**config.mk**
```make
export PLATFORM = asap7
export DESIGN_NAME = mtimer_clint
export DESIGN_NICKNAME = d
export VERILOG_FILES = /design/src/rtl/mtimer_clint.sv
export SDC_FILE = /design/constraint.sdc
export NUM_CORES = 1
export LEC_CHECK = 0
export ABC_AREA = 1
export BUFFER_PORTS_ARGS = -buffer_cell BUFx2_ASAP7_75t_R
export CAP_MARGIN = 5
export CORE_MARGIN = 1.5
export CORE_UTILIZATION = 65
export CORNER = WC
export DETAILED_ROUTE_END_ITERATION = 12
export HOLD_SLACK_MARGIN = 15.0
export PLACE_DENSITY = 0.86
export SYNTH_ARGS = -nofsm -noshare
export SYNTH_HDL_FRONTEND = slang
export SYNTH_SLANG_ARGS = --single-unit
export TNS_END_PERCENT = 100
```
**constraint.sdc**
```tcl
# times in ps, capacitances in fF
create_clock -name clk -period 1160 [get_ports clk]
set_clock_uncertainty 10 [all_clocks]
set_input_delay 58 -clock clk [delete_from_list [all_inputs] [get_ports clk]]
set_output_delay 58 -clock clk [all_outputs]
set_load 1 [all_outputs]
```
**src/rtl/mtimer_clint.sv**
```systemverilog
// ---------------------------------------------------------------------------
// mtimer_clint
//
// Machine-level core-local interruptor. Holds the 64-bit mtime counter, the
// 64-bit mtimecmp compare register and the msip software-interrupt bit behind
// a single-cycle memory-mapped slave port, and synchronizes the asynchronous
// external interrupt line. Produces the 32-bit interrupt vector with
// MSIP (bit 3), MTIP (bit 7) and MEIP (bit 11).
//
// Register map (word aligned, bus_addr[1:0] ignored):
//   0x0000          msip      bit 0 R/W, bits 31:1 read 0
//   0x4000 / 0x4004 mtimecmp  lo / hi, R/W
//   0xBFF8 / 0xBFFC mtime     lo / hi, R/W
//   anything else   reads 0, writes ignored, still acknowledged
//
// Parameters:
//   PRESCALE    core clock cycles per mtime increment (>= 1)
//
// Ports:
//   clk         core clock, the only clock
//   rst_n       synchronous active-low reset
//   bus_req     request valid, accepted every cycle it is high
//   bus_we      1 = write, 0 = read
//   bus_addr    byte address
//   bus_wdata   full-word write data
//   bus_ack     one-cycle pulse for the request of the previous edge
//   bus_rdata   read data while bus_ack is high, otherwise 0
//   ext_irq     asynchronous level-sensitive external interrupt
//   interrupts  interrupt vector to the core's interrupt controller
// ---------------------------------------------------------------------------
module mtimer_clint #(
  parameter int unsigned PRESCALE = 1
) (
  input  logic        clk,
  input  logic        rst_n,
  input  logic        bus_req,
  input  logic        bus_we,
  input  logic [15:0] bus_addr,
  input  logic [31:0] bus_wdata,
  output logic        bus_ack,
  output logic [31:0] bus_rdata,
  input  logic        ext_irq,
  output logic [31:0] interrupts
);

  // Prescaler width; a one-bit counter is kept even when PRESCALE is 1.
  localparam int unsigned     PW      = (PRESCALE > 1) ? $clog2(PRESCALE) : 1;
  localparam logic [PW-1:0]   PRE_MAX = PW'(PRESCALE - 1);
  localparam logic [PW-1:0]   PRE_ONE = PW'(1);

  // Word addresses (bus_addr[15:2]).
  localparam logic [13:0] A_MSIP    = 14'h0000;
  localparam logic [13:0] A_CMP_LO  = 14'h1000;
  localparam logic [13:0] A_CMP_HI  = 14'h1001;
  localparam logic [13:0] A_TIME_LO = 14'h2FFE;
  localparam logic [13:0] A_TIME_HI = 14'h2FFF;

  // Architectural state
  logic [63:0]   r_mtime;
  logic [63:0]   r_mtimecmp;
  logic [PW-1:0] r_pre;
  logic          r_msip;
  logic          r_mtip;
  logic          r_ext_s1;
  logic          r_ext_s2;
  logic          r_ack;
  logic [31:0]   r_rdata;

  // Decode
  logic [13:0]   w_word;
  logic          w_wr;
  logic          w_rd;
  logic          w_wr_msip;
  logic          w_wr_cmp_lo;
  logic          w_wr_cmp_hi;
  logic          w_wr_time_lo;
  logic          w_wr_time_hi;
  logic          w_tick;
  logic [31:0]   w_rd_mux;
  logic          w_unused_addr;

  assign w_word        = bus_addr[15:2];
  assign w_unused_addr = ^bus_addr[1:0];

  assign w_wr          = bus_req &  bus_we;
  assign w_rd          = bus_req & ~bus_we;

  assign w_wr_msip     = w_wr && (w_word == A_MSIP);
  assign w_wr_cmp_lo   = w_wr && (w_word == A_CMP_LO);
  assign w_wr_cmp_hi   = w_wr && (w_word == A_CMP_HI);
  assign w_wr_time_lo  = w_wr && (w_word == A_TIME_LO);
  assign w_wr_time_hi  = w_wr && (w_word == A_TIME_HI);

  // Terminal count of the prescaler; always true when PRESCALE is 1.
  assign w_tick        = (r_pre == PRE_MAX);

  // Read mux sees the pre-edge register values, so a read returns the state
  // before any write or increment landing on the same edge.
  always_comb begin
    w_rd_mux = '0;
    case (w_word)
      A_MSIP:    w_rd_mux = {31'b0, r_msip};
      A_CMP_LO:  w_rd_mux = r_mtimecmp[31:0];
      A_CMP_HI:  w_rd_mux = r_mtimecmp[63:32];
      A_TIME_LO: w_rd_mux = r_mtime[31:0];
      A_TIME_HI: w_rd_mux = r_mtime[63:32];
      default:   w_rd_mux = '0;
    endcase
  end

  // mtime and prescaler. A bus write to either half wins over the increment
  // and restarts the prescale period.
  always_ff @(posedge clk) begin
    if (!rst_n) begin
      r_mtime <= '0;
      r_pre   <= '0;
    end else if (w_wr_time_lo) begin
      r_mtime[31:0] <= bus_wdata;
      r_pre         <= '0;
    end else if (w_wr_time_hi) begin
      r_mtime[63:32] <= bus_wdata;
      r_pre          <= '0;
    end else if (w_tick) begin
      r_mtime <= r_mtime + 64'd1;
      r_pre   <= '0;
    end else begin
      r_pre   <= r_pre + PRE_ONE;
    end
  end

  // mtimecmp, reset to all ones so no timer interrupt fires out of reset.
  always_ff @(posedge clk) begin
    if (!rst_n) begin
      r_mtimecmp <= '1;
    end else if (w_wr_cmp_lo) begin
      r_mtimecmp[31:0] <= bus_wdata;
    end else if (w_wr_cmp_hi) begin
      r_mtimecmp[63:32] <= bus_wdata;
    end
  end

  // Software interrupt bit.
  always_ff @(posedge clk) begin
    if (!rst_n) begin
      r_msip <= 1'b0;
    end else if (w_wr_msip) begin
      r_msip <= bus_wdata[0];
    end
  end

  // Timer compare on current register values; one edge behind any change.
  always_ff @(posedge clk) begin
    if (!rst_n) begin
      r_mtip <= 1'b0;
    end else begin
      r_mtip <= (r_mtime >= r_mtimecmp);
    end
  end

  // Two-flop synchronizer for the asynchronous external interrupt.
  always_ff @(posedge clk) begin
    if (!rst_n) begin
      r_ext_s1 <= 1'b0;
      r_ext_s2 <= 1'b0;
    end else begin
      r_ext_s1 <= ext_irq;
      r_ext_s2 <= r_ext_s1;
    end
  end

  // Bus response: one cycle after the request, zero data on writes and idle.
  always_ff @(posedge clk) begin
    if (!rst_n) begin
      r_ack   <= 1'b0;
      r_rdata <= '0;
    end else begin
      r_ack   <= bus_req;
      r_rdata <= w_rd ? w_rd_mux : 32'd0;
    end
  end

  assign bus_ack    = r_ack;
  assign bus_rdata  = r_rdata;
  assign interrupts = {20'b0, r_ext_s2, 3'b0, r_mtip, 3'b0, r_msip, 3'b0};

endmodule
```
Word level (Yosys, flattened, before mapping) --
Cells that the tools add are included.
Storage, ports and cells: flip-flop bits (word level) 166, output and inout bits 65
Cells by class: add/sub/neg operators 2, magnitude comparators 1, equality and inequality tests 7, muxes and demuxes 5, bitwise gates (word level) 7, reductions and logical operators 11
Operators with widths (count):
- one-hot mux 32 bit (5 select lines) | 1
- 2-to-1 mux 32 bit | 3
- adder 64 x 1 -> 64 bit, second input constant | 1
- >= comparator 64 bit | 1
- 2-to-1 mux 64 bit | 1
- equality test 14 x 13 -> 1 bit, second input constant | 2
- equality test 14 bit, second input constant | 2
- zero test 14 bit | 1
- AND reduction 2 bit | 4
- logical AND 1 bit | 5
- inverter 1 bit | 5
- != test 2 x 1 -> 1 bit, second input constant | 2
- OR reduction 4 bit | 1
- AND 1 bit | 2
- != test 2 bit, second input constant | 1
- adder 1 bit, second input constant | 1

Depth between registers and ports, before layout --
Gate-level depths: netlist (run 1).
word-level depth 4, depth in mapped cells 12, gate-level depth less buffers 11

Least setup slack after synthesis (run 1) --
No wires, ideal clock.
kind register -> register, start point reg r_mtime[1], end point reg r_mtime[61], data arrival time 435.4 ps, setup slack 684.7 ps, stages on the path, launching flop included 9, path buffers 0, clock period less this slack 475.3 ps, path through DFFHQNx1 -> NOR3x1 -> NAND3x1 -> NOR3x1 -> NAND3x1 -> NOR2x1 -> XOR2x2 -> OAI21x1 -> AOI21x1
Between the ends: longest elaborated chain between the ends 3
Ends and longest elaborated chain:
- start: declaration | line 59 | logic [63:0] r_mtime;
- start signal: assignment | line 118 | r_mtime[31:0] <= bus_wdata;
- start signal: assignment | line 124 | r_mtime <= r_mtime + 64'd1;
- adder 64 x 1 -> 64 bit | line 124
- 2-to-1 mux 64 bit | line 123 | end else if (w_tick) begin
- 2-to-1 mux 32 bit | line 120 | end else if (w_wr_time_hi) begin
No other way between the ends. The select of a mux whose other input is x is not followed. A chain may end at the register's enable or synchronous reset.

Worst setup path in the final report (run 1) --
start point in bus_addr[3], end point reg r_mtime[47]
Between the ends: longest elaborated chain between the ends 4, elaborated cells on any way between the ends 8
Ends and longest elaborated chain:
- start: declaration | line 38 | input logic [15:0] bus_addr,
- equality test 14 bit (on tied branches) | line 92, 91
- logical AND 1 bit (on tied branches) | line 92, 91
- != test 2 x 1 -> 1 bit (no source line) / inverter 1 bit (equally long branches)
- AND reduction 2 bit (no source line)
- end signal: assignment | line 121 | r_mtime[63:32] <= bus_wdata;
- end signal: assignment | line 124
Several ways; a longest one is shown, not always the timed one.

==> metrics, run 1 <==
status=finished clean; Mapped Area=177 um2; startpoint types=primary input; Final Setup Violations=0; Global Route Usage Sum=12.7%; CP Max Fanout=53; Final Non-Filler Cells=1748; Worst Hold Launch=bus_wdata[21]; CTS root buf=BUFx4; cell internal pwr=0.202 mW; filler instances=1354; CTS buffer count=17; Seq/Total Area, Yosys=27.4%; n_diodes=0; Worst-Skew Late Latency=roughly 130 ps; DRC viols=0; CTS tree=done; post-placement cell count=1617; clock share of power=41.5%; First-pass DRT Iterations=4; hold buffer count at cts=93; Sw Pwr=around 0.068 mW; DR WL/cell=2.33 um; Worst-Margin Slew=292 ps; grt total ovfl=0; core region area=267 um2; Tightest Hold Check Type=primary input to flop; Crit-path slowest cell=INVx2; ratio of final minimum period to clock period=55.6%; row cnt=60; synthesized flop and latch total=166; Rel. slew slack=8.87%; worst setup path start=bus_addr[3]; Yosys Warn Count=1; Post-DP HPWL=slightly below 3000 um; Final ANT Viol Nets=0; Avg Inst Size Synth=0.120 um2; worst-path cell chain=BUFx2 > BUFx2 > INVx2 > OR4x1 > NOR2x2 > NAND2x2 > NOR2x2 > OAI21x1 > BUFx5 > INVx2 > OAI21x1 > AOI21x1; Yosys top cell area share=roughly 27%; largest net degree at the start of global routing=65; sequential cell area=48.4 um2; post-DR vias/cell=approximately 7.7; Synth area leader=DFFHQNx1; synth unique cells=41; Top Ports=118; Final Slew Violations=0; worst endpoint required time=1238 ps; Area Overhead vs Synth=8.64%; Final Net Count=1669; maximum vdd ir drop=0.00113 V; Worst R2R Start=r_mtime[4]; final hold vios=0; Critical Path End Type=flop; deepest clock path buffer count=2; final wirelength=4070 um; predominant post-synthesis flop cell=DFFHQNx1; clk sinks=between 150 and 200; setup bufs post-CTS=0; worst path bufs/invs=5; Vert. Die Dim=19.5 um; Pleak=between 2000 and 2500 nW; Hold Path Cell Cnt=6; routability cong.=0.601; core utilization of the finished layout=72.1%; Die Area=380 um2; unrepaired setup endpoints after global routing=no; first-pass GRT wire length=about 6300 um; Crit path largest cell delay=111 ps; Starting DRT DRC Count=278; Max H-tree Level=4; initial core utilization=between 60% and 70%; reg2reg path depth=8; Max Clk Rate=1.55 GHz; via count=13382; Crit path max-delay family=buffers and inverters; Max-Cap Viols=0; Sw Ratio=25.0%; Worst EP arrival=just over 700 ps; Reg power frac=between 40% and 50%; fraction of layout cells with a size suffix above 1=25.4%; footprint of the multi-input gates=109 um2; clock slew at reported path FFs=23 ps; Cells after Synth=1473; post-CTS resize count=0; Logic pwr share=under 10%; Die X=19.5 um; setup_tns=0 ps; power density cells=1420 nW/um2; Crit Path Category=primary input to flop; Critical Path Stages=12; synth top area cells=DFFHQNx1, AOI21x1, OAI21x1; fin crit period=645 ps; PortBufs=86; asr flop ratio synth=0%; vias in the first global route=12289
[cell type report]
cell class / instances / share of cell area, %
multi-input cells: 974 / 56.8
flip-flops and latches: 166 / 25.2
repair buffers: 198 / 7.59
inverters: 229 / 5.34
clock buffers: 22 / 2.12
well taps: 120 / 1.82
tie cells: 30 / 0.683
clock inverters: 9 / 0.425
[cell usage in the layout (no fill, tap or decap), types with 2 or more instances in the layout]
| cell | count |
|---|---|
| INVx2 | 9 |
| NAND3x1 | 18 |
| NOR2x2 | 9 |
| NAND3x2 | 4 |
| DFFHQNx1 | 166 |
| AO21x1 | 30 |
| NAND2x2 | 3 |
| BUFx10 | 18 |
| AND4x1 | 16 |
| AOI21x1 | 205 |
| OR2x2 | 2 |
| AOI22x1 | 78 |
| BUFx3 | 2 |
| NAND2x1 | 135 |
| AO22x1 | 4 |
| BUFx5 | 3 |
| NOR2x1 | 100 |
| INVx4 | 2 |
| XOR2x2 | 25 |
| INVx5 | 4 |
| BUFx4f | 2 |
| AND2x2 | 46 |
| INVx3 | 5 |
| OA22x2 | 9 |
| XNOR2x2 | 29 |
| OA21x2 | 28 |
| OR4x1 | 4 |
| MAJx2 | 14 |
| OAI21x1 | 114 |
| TIELOx1 | 30 |
| OR3x1 | 14 |
| NOR3x1 | 11 |
| BUFx2 | 194 |
| INVx1 | 217 |
| AND3x1 | 68 |
[cells by family after synthesis]
family,Yosys count,share of synthesized area [%]
fa+ha+maj,14,1.04
flops,166,27.4
xor+xnor,54,4.89
simple gates,434,23.9
other cells,1,0.0247
compound gates,472,31.9
buf+inv,332,10.9
[metrics by stage]
stage,total power [mW],area (um2),setup slack [ps],hold WS [ps]
2_1_floorplan,0.155,178,685,57.6
3_3_place_gp,0.159,180,441,62.1
3_5_place_dp,0.159,180,432,64.4
4_1_cts,0.271,192,527,15.1
5_1_grt,0.277,192,507,16.5
6_report,0.272,192,515,18.1
[sequential cells by signal, summed over array words and instances (netlist names)]
register and cells:
r_mtip 1, r_ext_s2 1, r_mtimecmp 64, r_ext_s1 1
r_mtime 64, r_pre 1, r_msip 1, bus_rdata 32
bus_ack 1
[metal layers]
layer	wire length [um]	vias up	global-route usage, %
M2	1340	7212	29.1
M1	-	5089	-
M6	0	0	0
M5	127	0	2.85
M4	553	123	3.05
M7	0	-	0
M3	2040	958	26.5
[worst reg2reg max path: cells and delay by family (launching register included)]
family | cells | stage delay [ps]
simple gates | 4 | 271
flops | 1 | 125
xor+xnor | 1 | 61
buf+inv | 1 | 54
compound gates | 2 | 39
[synthesized netlist by cell type (all sizes together) (29+ instances only)]
cell type / count
INV: 229
AOI21: 205
DFFHQN: 166
NAND2: 138
OAI21: 114
NOR2: 109
BUF: 103
AOI22: 78
AND3: 70
AND2: 46
AO21: 31
XNOR2: 29
[final timing paths]
check / endpoint / slack [ps]
max: r_mtime[47] / 515
min: r_mtime[53] / 18
max reg2reg: r_mtime[61] / 574
min reg2reg: r_ext_s2 / 63
[power by group through the flow]
| stage | Sequential [mW] | Clock, mW | Combinational (mW) |
|---|---|---|---|
| after global routing | 0.134 | 0.117 | 0.0261 |
| after global placement | 0.139 | 0 | 0.0198 |
| after detailed placement | 0.139 | 0 | 0.0200 |
| final | 0.134 | 0.113 | 0.0250 |
| after CTS | 0.134 | 0.112 | 0.0243 |
| after floorplan | 0.139 | 0 | 0.0160 |
Power figures use the tool's default switching activity.
==> run 2, diff against run 1 <==
--- a/config.mk
+++ b/config.mk
@@ -5,15 +5,15 @@
 export SDC_FILE = /design/constraint.sdc
 export NUM_CORES = 1
 export LEC_CHECK = 0
-export ABC_AREA = 1
+export ABC_AREA = 0
 export BUFFER_PORTS_ARGS = -buffer_cell BUFx2_ASAP7_75t_R
 export CAP_MARGIN = 5
 export CORE_MARGIN = 1.5
-export CORE_UTILIZATION = 65
+export CORE_UTILIZATION = 55
 export CORNER = WC
 export DETAILED_ROUTE_END_ITERATION = 12
 export HOLD_SLACK_MARGIN = 15.0
-export PLACE_DENSITY = 0.86
+export PLACE_DENSITY = 0.78
 export SYNTH_ARGS = -nofsm -noshare
 export SYNTH_HDL_FRONTEND = slang
 export SYNTH_SLANG_ARGS = --single-unit
==> constraint.sdc (replaced) <==
# times in ps, capacitances in fF
create_clock -name clk -period 540 [get_ports clk]
set_clock_uncertainty 10 [all_clocks]
set_input_delay 27 -clock clk [delete_from_list [all_inputs] [get_ports clk]]
set_output_delay 27 -clock clk [all_outputs]
set_load 1 [all_outputs]
==> run 2 against run 1 <==
The flow now finishes with violations (negative setup slack). Critical path depth down 3. Worst hold slack better by 1.2 ps. Via count down 0.65%. Critical path type is now flop to flop. Register-to-register slack worse by 630 ps. Largest power group unchanged.
==> metrics, run 2 <==
routability cong.=0.590 (-1.9%); largest net degree at the start of global routing=55 (-15%); clock slew at reported path FFs=26 ps (+3 ps); Starting DRT DRC Count=320 (+15%); first-pass GRT wire length=6160 um (-2.1%); fraction of layout cells with a size suffix above 1=48.1% (+23 points); top cells by count, synth=DFFHQNx1, NAND2x1, BUFx2, INVx1, AO21x1; final hold vios=0 (unchanged); Cells after Synth=1378 (-6.4%); Final Setup Violations=32 (+32); commonest non-fill, non-tap cells in the layout=BUFx2, DFFHQNx1, NAND2x1; DR WL/cell=2.21 um (-4.9%); Power, Total=0.614 mW (+130%); n_diodes=0 (unchanged); maximum vdd ir drop=0.00205 V (+81%); grt total ovfl=0 (unchanged); Max H-tree Level=4 (unchanged); Placed Area=172 um2 (-4.4%); final wirelength=3960 um (-2.6%); M2 wire length=1380 um (+2.5%); post-placement cell count=1608 (-0.56%); row cnt=62 (+3.3%); worst endpoint required time=649 ps (-589 ps); Mapped Area=161 um2 (-9.2%); Worst-Margin Slew=212 ps (-79.8 ps); Critical Path End Type=flop; CP Max Fanout=5 (-91%); ratio of final minimum period to clock period=110%; synthesized flop and latch total=166 (unchanged); Vert. Die Dim=20.1 um (+3.0%); First-pass DRT Iterations=6 (+2); Yosys top cell area share=30.1% (+2.8 points); vias in the first global route=12136 (-1.2%); CTS buffer count=17 (unchanged); Final ANT Viol Nets=0 (unchanged); predominant post-synthesis flop cell=DFFHQNx1; asr flop ratio synth=0% (unchanged); Die X=20.1 um (+3.0%); Global Route Usage Sum=11.6% (-1.0 points); Crit Path Category=flop to flop; unrepaired setup endpoints after global routing=yes; Hold Slack=19.3 ps (+1.23 ps); commonest non-fill, non-tap cell in the layout=BUFx2; initial core utilization=56.3% (-10 points); startpoint types=flop; Final Net Count=1706 (+2.2%); Avg Inst Size Synth=0.117 um2 (-2.9%); synth top area cells=DFFHQNx1, NAND2x1, AO21x1; routed length on M3=1960 um (-3.8%); Synth area leader=DFFHQNx1; Top Ports=118 (unchanged); deepest clock path buffer count=2 (unchanged); Design Area, Final=191 um2 (-0.91%); Max Clk Rate=1.69 GHz; failing checks=negative setup slack; WL M4=530 um (-4.2%); DRC viols=0 (unchanged); CTS root buf=BUFx4; dpl ws=-48.1 ps (-480 ps); core region area=286 um2 (+7.1%); Seq/Total Area, Yosys=30.1% (+2.8 points); fin crit period=between 500 and 600 ps; Final Non-Filler Cells=1790 (+2.4%); Die Area=404 um2 (+6.2%); via count=13295 (-0.65%); Area Overhead vs Synth=18.6%; clk sinks=166 (unchanged); post-DR vias/cell=7.43 (-3.0%); Rel. slew slack=33.8% (+25 points); Worst EP arrival=702 ps (-21 ps); Pleak=2820 nW (+22%); filler instances=1494 (+10%); CTS tree=done; PortBufs=86 (unchanged); power density cells=3220 nW/um2 (+130%); Yosys Warn Count=1 (unchanged); top-count cell post-synth=DFFHQNx1; Worst-Skew Late Latency=130 ps (about the same); Max-Cap Viols=0 (unchanged); synth unique cells=37 (-9.8%); Post-DP HPWL=2810 um (-4.1%); status=finished with violations; Final Slew Violations=0 (unchanged); Tightest Hold Check Type=primary input to flop; final worst setup slack=-52.7 ps (-568 ps)
[run 2: cell types whose count changed in the layout (fill, tap and decap cells not counted), moves of 84 or more]
cell,previous run,this run
OAI21x1,114,15
OR2x2,2,86
BUFx2,194,328
AOI21x1,205,7
OA211x2,0,90
AO21x1,30,133
[run 2: layout make-up]
type,instances,area (um2),area share [%]
multi-input combinational,930,96.3,50.5
tap,124,3.62,1.90
clock inverter,11,1.82,0.957
clock buffer,21,4.65,2.44
timing repair buffer,369,28.3,14.9
sequential,166,48.4,25.4
inverter,139,6.14,3.22
tie,30,1.31,0.689
[run 2: worst paths after layout]
kind / from / endpoint / slack, ps / depth (start not counted)
worst max-delay path: r_mtime[15] / r_mtime[32] / -53 / 9
worst min-delay path: bus_wdata[7] / r_mtimecmp[39] / 19 / 5
worst max register to register: r_mtime[15] / r_mtime[32] / -53 / 9
worst min register to register: r_ext_s1 / r_ext_s2 / 63 / 1
[run 2: logic make-up (layout without fill, tap and decap cells)]
logic type	count (synthesis)	after routing	synth area share, %
simple gates	471	471	26.6
compound gates	389	389	26.3
buf+inv	281	540	10.3
flops	166	166	30.1
xor+xnor	55	55	5.49
fa+ha+maj	15	15	1.22
other cells	1	30	0.0272
[run 2: critical path, cell delays in order, from the launching register on]
cell	delay, ps
DFFHQNx1	81
OR5x1	82
OR3x1	62
OR4x1	81
BUFx3	43
OR3x1	48
OR3x1	46
AND2x2	33
AO221x1	43
OA211x2	53
[run 2: metal layers]
layer,global-route usage (%),vias to the layer above,share of wire [%]
M6,0,0,0
M1,-,5190,-
M5,2.20,0,2.2
M7,0,-,0
M3,24.4,1018,50
M4,2.90,96,13
M2,26.8,6991,35
[run 2: power by group]
part,internal (mW),leakage [nW],total (mW),switching [mW]
Clock,0.155,118,0.277,0.122
Combinational,0.0202,2230,0.0480,0.0256
Sequential,0.287,473,0.289,0.000965
Total,0.462,2820,0.614,0.149
[run 2: timing repair]
action                                  4_1_cts  5_1_grt
resized for setup                            16       15
pin swaps                                    35       35
hold buffers                                125        6
setup buffers                                13       11
endpoints found under the hold margin       132       10
endpoints found under the setup margin       38       45
[run 2: stage by stage]
| stage | util, % | TNS (ps) |
|---|---|---|
| floorplan | - | -2594 |
| global placement | 60.2 | -660 |
| detailed placement | 60.2 | -752 |
| CTS | 66.2 | -913 |
| global route | 66.7 | -1311 |
| finish | 66.7 | -923 |
==> run 3, diff against run 2 <==
--- a/config.mk
+++ b/config.mk
@@ -13,7 +13,7 @@
 export CORNER = WC
 export DETAILED_ROUTE_END_ITERATION = 12
 export HOLD_SLACK_MARGIN = 15.0
-export PLACE_DENSITY = 0.78
+export PLACE_DENSITY = 0.89
 export SYNTH_ARGS = -nofsm -noshare
 export SYNTH_HDL_FRONTEND = slang
 export SYNTH_SLANG_ARGS = --single-unit
==> run 3 against run 2 <==
The flow still finishes with violations (negative setup slack). First-iteration DRC count up 6.3%. Critical path type unchanged. Clock-buffer cell count decreased by 1. Largest cell class unchanged. Sequential power is essentially flat. Via count rose by 5.7%. Register-to-register slack got worse by 9 ps. Critical path depth up 1. Sequential share of layout area shrank 0.16 points.
==> metrics, run 3 (same netlist as run 2, synthesis figures left out) <==
WL M4=656 um (+24%); Worst-Margin Slew=262 ps (+50.0 ps); startpoint types=flop; n_diodes=0 (unchanged); Die Area=404 um2 (unchanged); Starting DRT DRC Count=340 (+6.3%); PortBufs=86 (unchanged); Max Clk Rate=1.66 GHz (-1.5%); via count=14058 (+5.7%); first-pass GRT wire length=6350 um (+3.1%); Tightest Hold Check Type=primary input to flop; unrepaired setup endpoints after global routing=yes; CTS root buf=BUFx4; Area Overhead vs Synth=19.3%; Die X=20.1 um (unchanged); routed length on M3=2090 um (+6.7%); fraction of layout cells with a size suffix above 1=48.2% (+0.098 points); maximum vdd ir drop=0.00178 V (-13%); Power, Total=0.619 mW (+0.81%); final hold vios=0 (unchanged); deepest clock path buffer count=2 (unchanged); DR WL/cell=2.33 um (+5.4%); final worst setup slack=-61.5 ps (-8.79 ps); Final Net Count=1713 (+0.41%); status=finished with violations; row cnt=62 (unchanged); final wirelength=4190 um (+5.8%); commonest non-fill, non-tap cell in the layout=BUFx2; Final Setup Violations=43 (+34%); Crit path max-delay family=simple AND/OR/NAND/NOR gates; M2 wire length=1290 um (-6.7%); CTS tree=done; Critical Path End Type=flop; Crit Path Category=flop to flop; CTS buffer count=17 (unchanged); DRC viols=0 (unchanged); Max-Cap Viols=0 (unchanged); worst endpoint required time=635 ps (-14 ps); Final ANT Viol Nets=0 (unchanged); Crit path largest cell delay=83 ps (about the same); Crit-path slowest cell=DFFHQNx1; vias in the first global route=12542 (+3.3%); Rel. slew slack=18.2% (-16 points); initial core utilization=56.3% (unchanged); largest net degree at the start of global routing=69 (+25%); power density cells=3230 nW/um2 (+0.16%); worst path bufs/invs=2 (+1); Worst EP arrival=697 ps (-5 ps); Worst-Skew Late Latency=129 ps (about the same); post-DR vias/cell=7.82 (+5.3%); Vert. Die Dim=20.1 um (unchanged); Top Ports=118 (unchanged); Final Slew Violations=0 (unchanged); core region area=286 um2 (unchanged); Global Route Usage Sum=12.0% (+0.30 points); CP Max Fanout=5 (unchanged); fin crit period=601 ps (+8.79 ps); commonest non-fill, non-tap cells in the layout=BUFx2, DFFHQNx1, NAND2x1; Post-DP HPWL=2810 um (-0.12%); First-pass DRT Iterations=5 (-1); filler instances=1241 (-17%); routability cong.=0.618 (+4.9%); worst-path cell chain=OR5x1 > OR3x1 > BUFx3 > OR3x1 > OR4x1 > BUFx3 > OR5x1 > AO21x1 > AND3x1 > NOR2x1; Max H-tree Level=4 (unchanged); Hold Slack=20.5 ps (+1.13 ps); clock slew at reported path FFs=28 ps (+2 ps); Pleak=2830 nW (+0.36%); clk sinks=166 (unchanged); failing checks=negative setup slack; grt total ovfl=0 (unchanged); ratio of final minimum period to clock period=111% (+1.6 points)
[run 3: power by group]
group / internal (mW) / total, mW / switching, mW
Clock: 0.152 / 0.282 / 0.130
Combinational: 0.0201 / 0.0483 / 0.0259
Sequential: 0.287 / 0.289 / 0.000984
[run 3: layer usage]
layer | part of all wire (%) | global-route usage (%)
M5 | 3.2 | 2.82
M4 | 16 | 2.85
M7 | 0.17 | 0.194
M2 | 31 | 26.7
M3 | 50 | 25.3
M6 | 0.21 | 0
[run 3: stage by stage]
stage | worst slack, ps | area [um2] | util, % | instances | setup TNS [ps]
2_1_floorplan | -121 | 162 | - | 1407 | -2594
3_3_place_gp | -47.1 | 172 | 60.3 | 1610 | -774
3_5_place_dp | -52.0 | 172 | 60.3 | 1610 | -968
4_1_cts | -53.7 | 190 | 66.6 | 1782 | -1415
5_1_grt | -69.1 | 192 | 67.1 | 1797 | -1793
6_report | -61.5 | 192 | 67.1 | 1797 | -1518
[run 3: repair_timing]
action	CTS	global route
pin swaps	42	31
hold buffers	125	7
endpoints found under the hold margin	132	11
resized for setup	18	14
endpoints found under the setup margin	41	46
setup buffers	16	10
[run 3: worst reg2reg max path: cells and delay by family (launching register included)]
kind,cells,stage delay (ps)
AO/OA/AOI/OAI,1,34
AND/OR/NAND/NOR,7,372
buffers and inverters,2,79
flip-flops,1,83
[run 3: path summary, 6_finish.rpt]
path	from	endpoint	slack, ps	cells after the start
max	r_mtime[9]	r_mtime[58]	-61	10
min	bus_wdata[19]	r_mtime[51]	20	5
max reg2reg	r_mtime[9]	r_mtime[58]	-61	10
min reg2reg	r_ext_s1	r_ext_s2	62	1
[run 3: area by class of cell]
class	instances	area [um2]	area share, %
Clock buffer	20	4.45	2.32
Sequential cell	166	48.4	25.2
Inverter	139	6.12	3.19
Timing Repair Buffer	376	28.8	15.0
Multi-Input combinational cell	930	96.1	50.1
Tap cell	124	3.62	1.89
Clock inverter	12	2.93	1.53
Tie cell	30	1.31	0.684
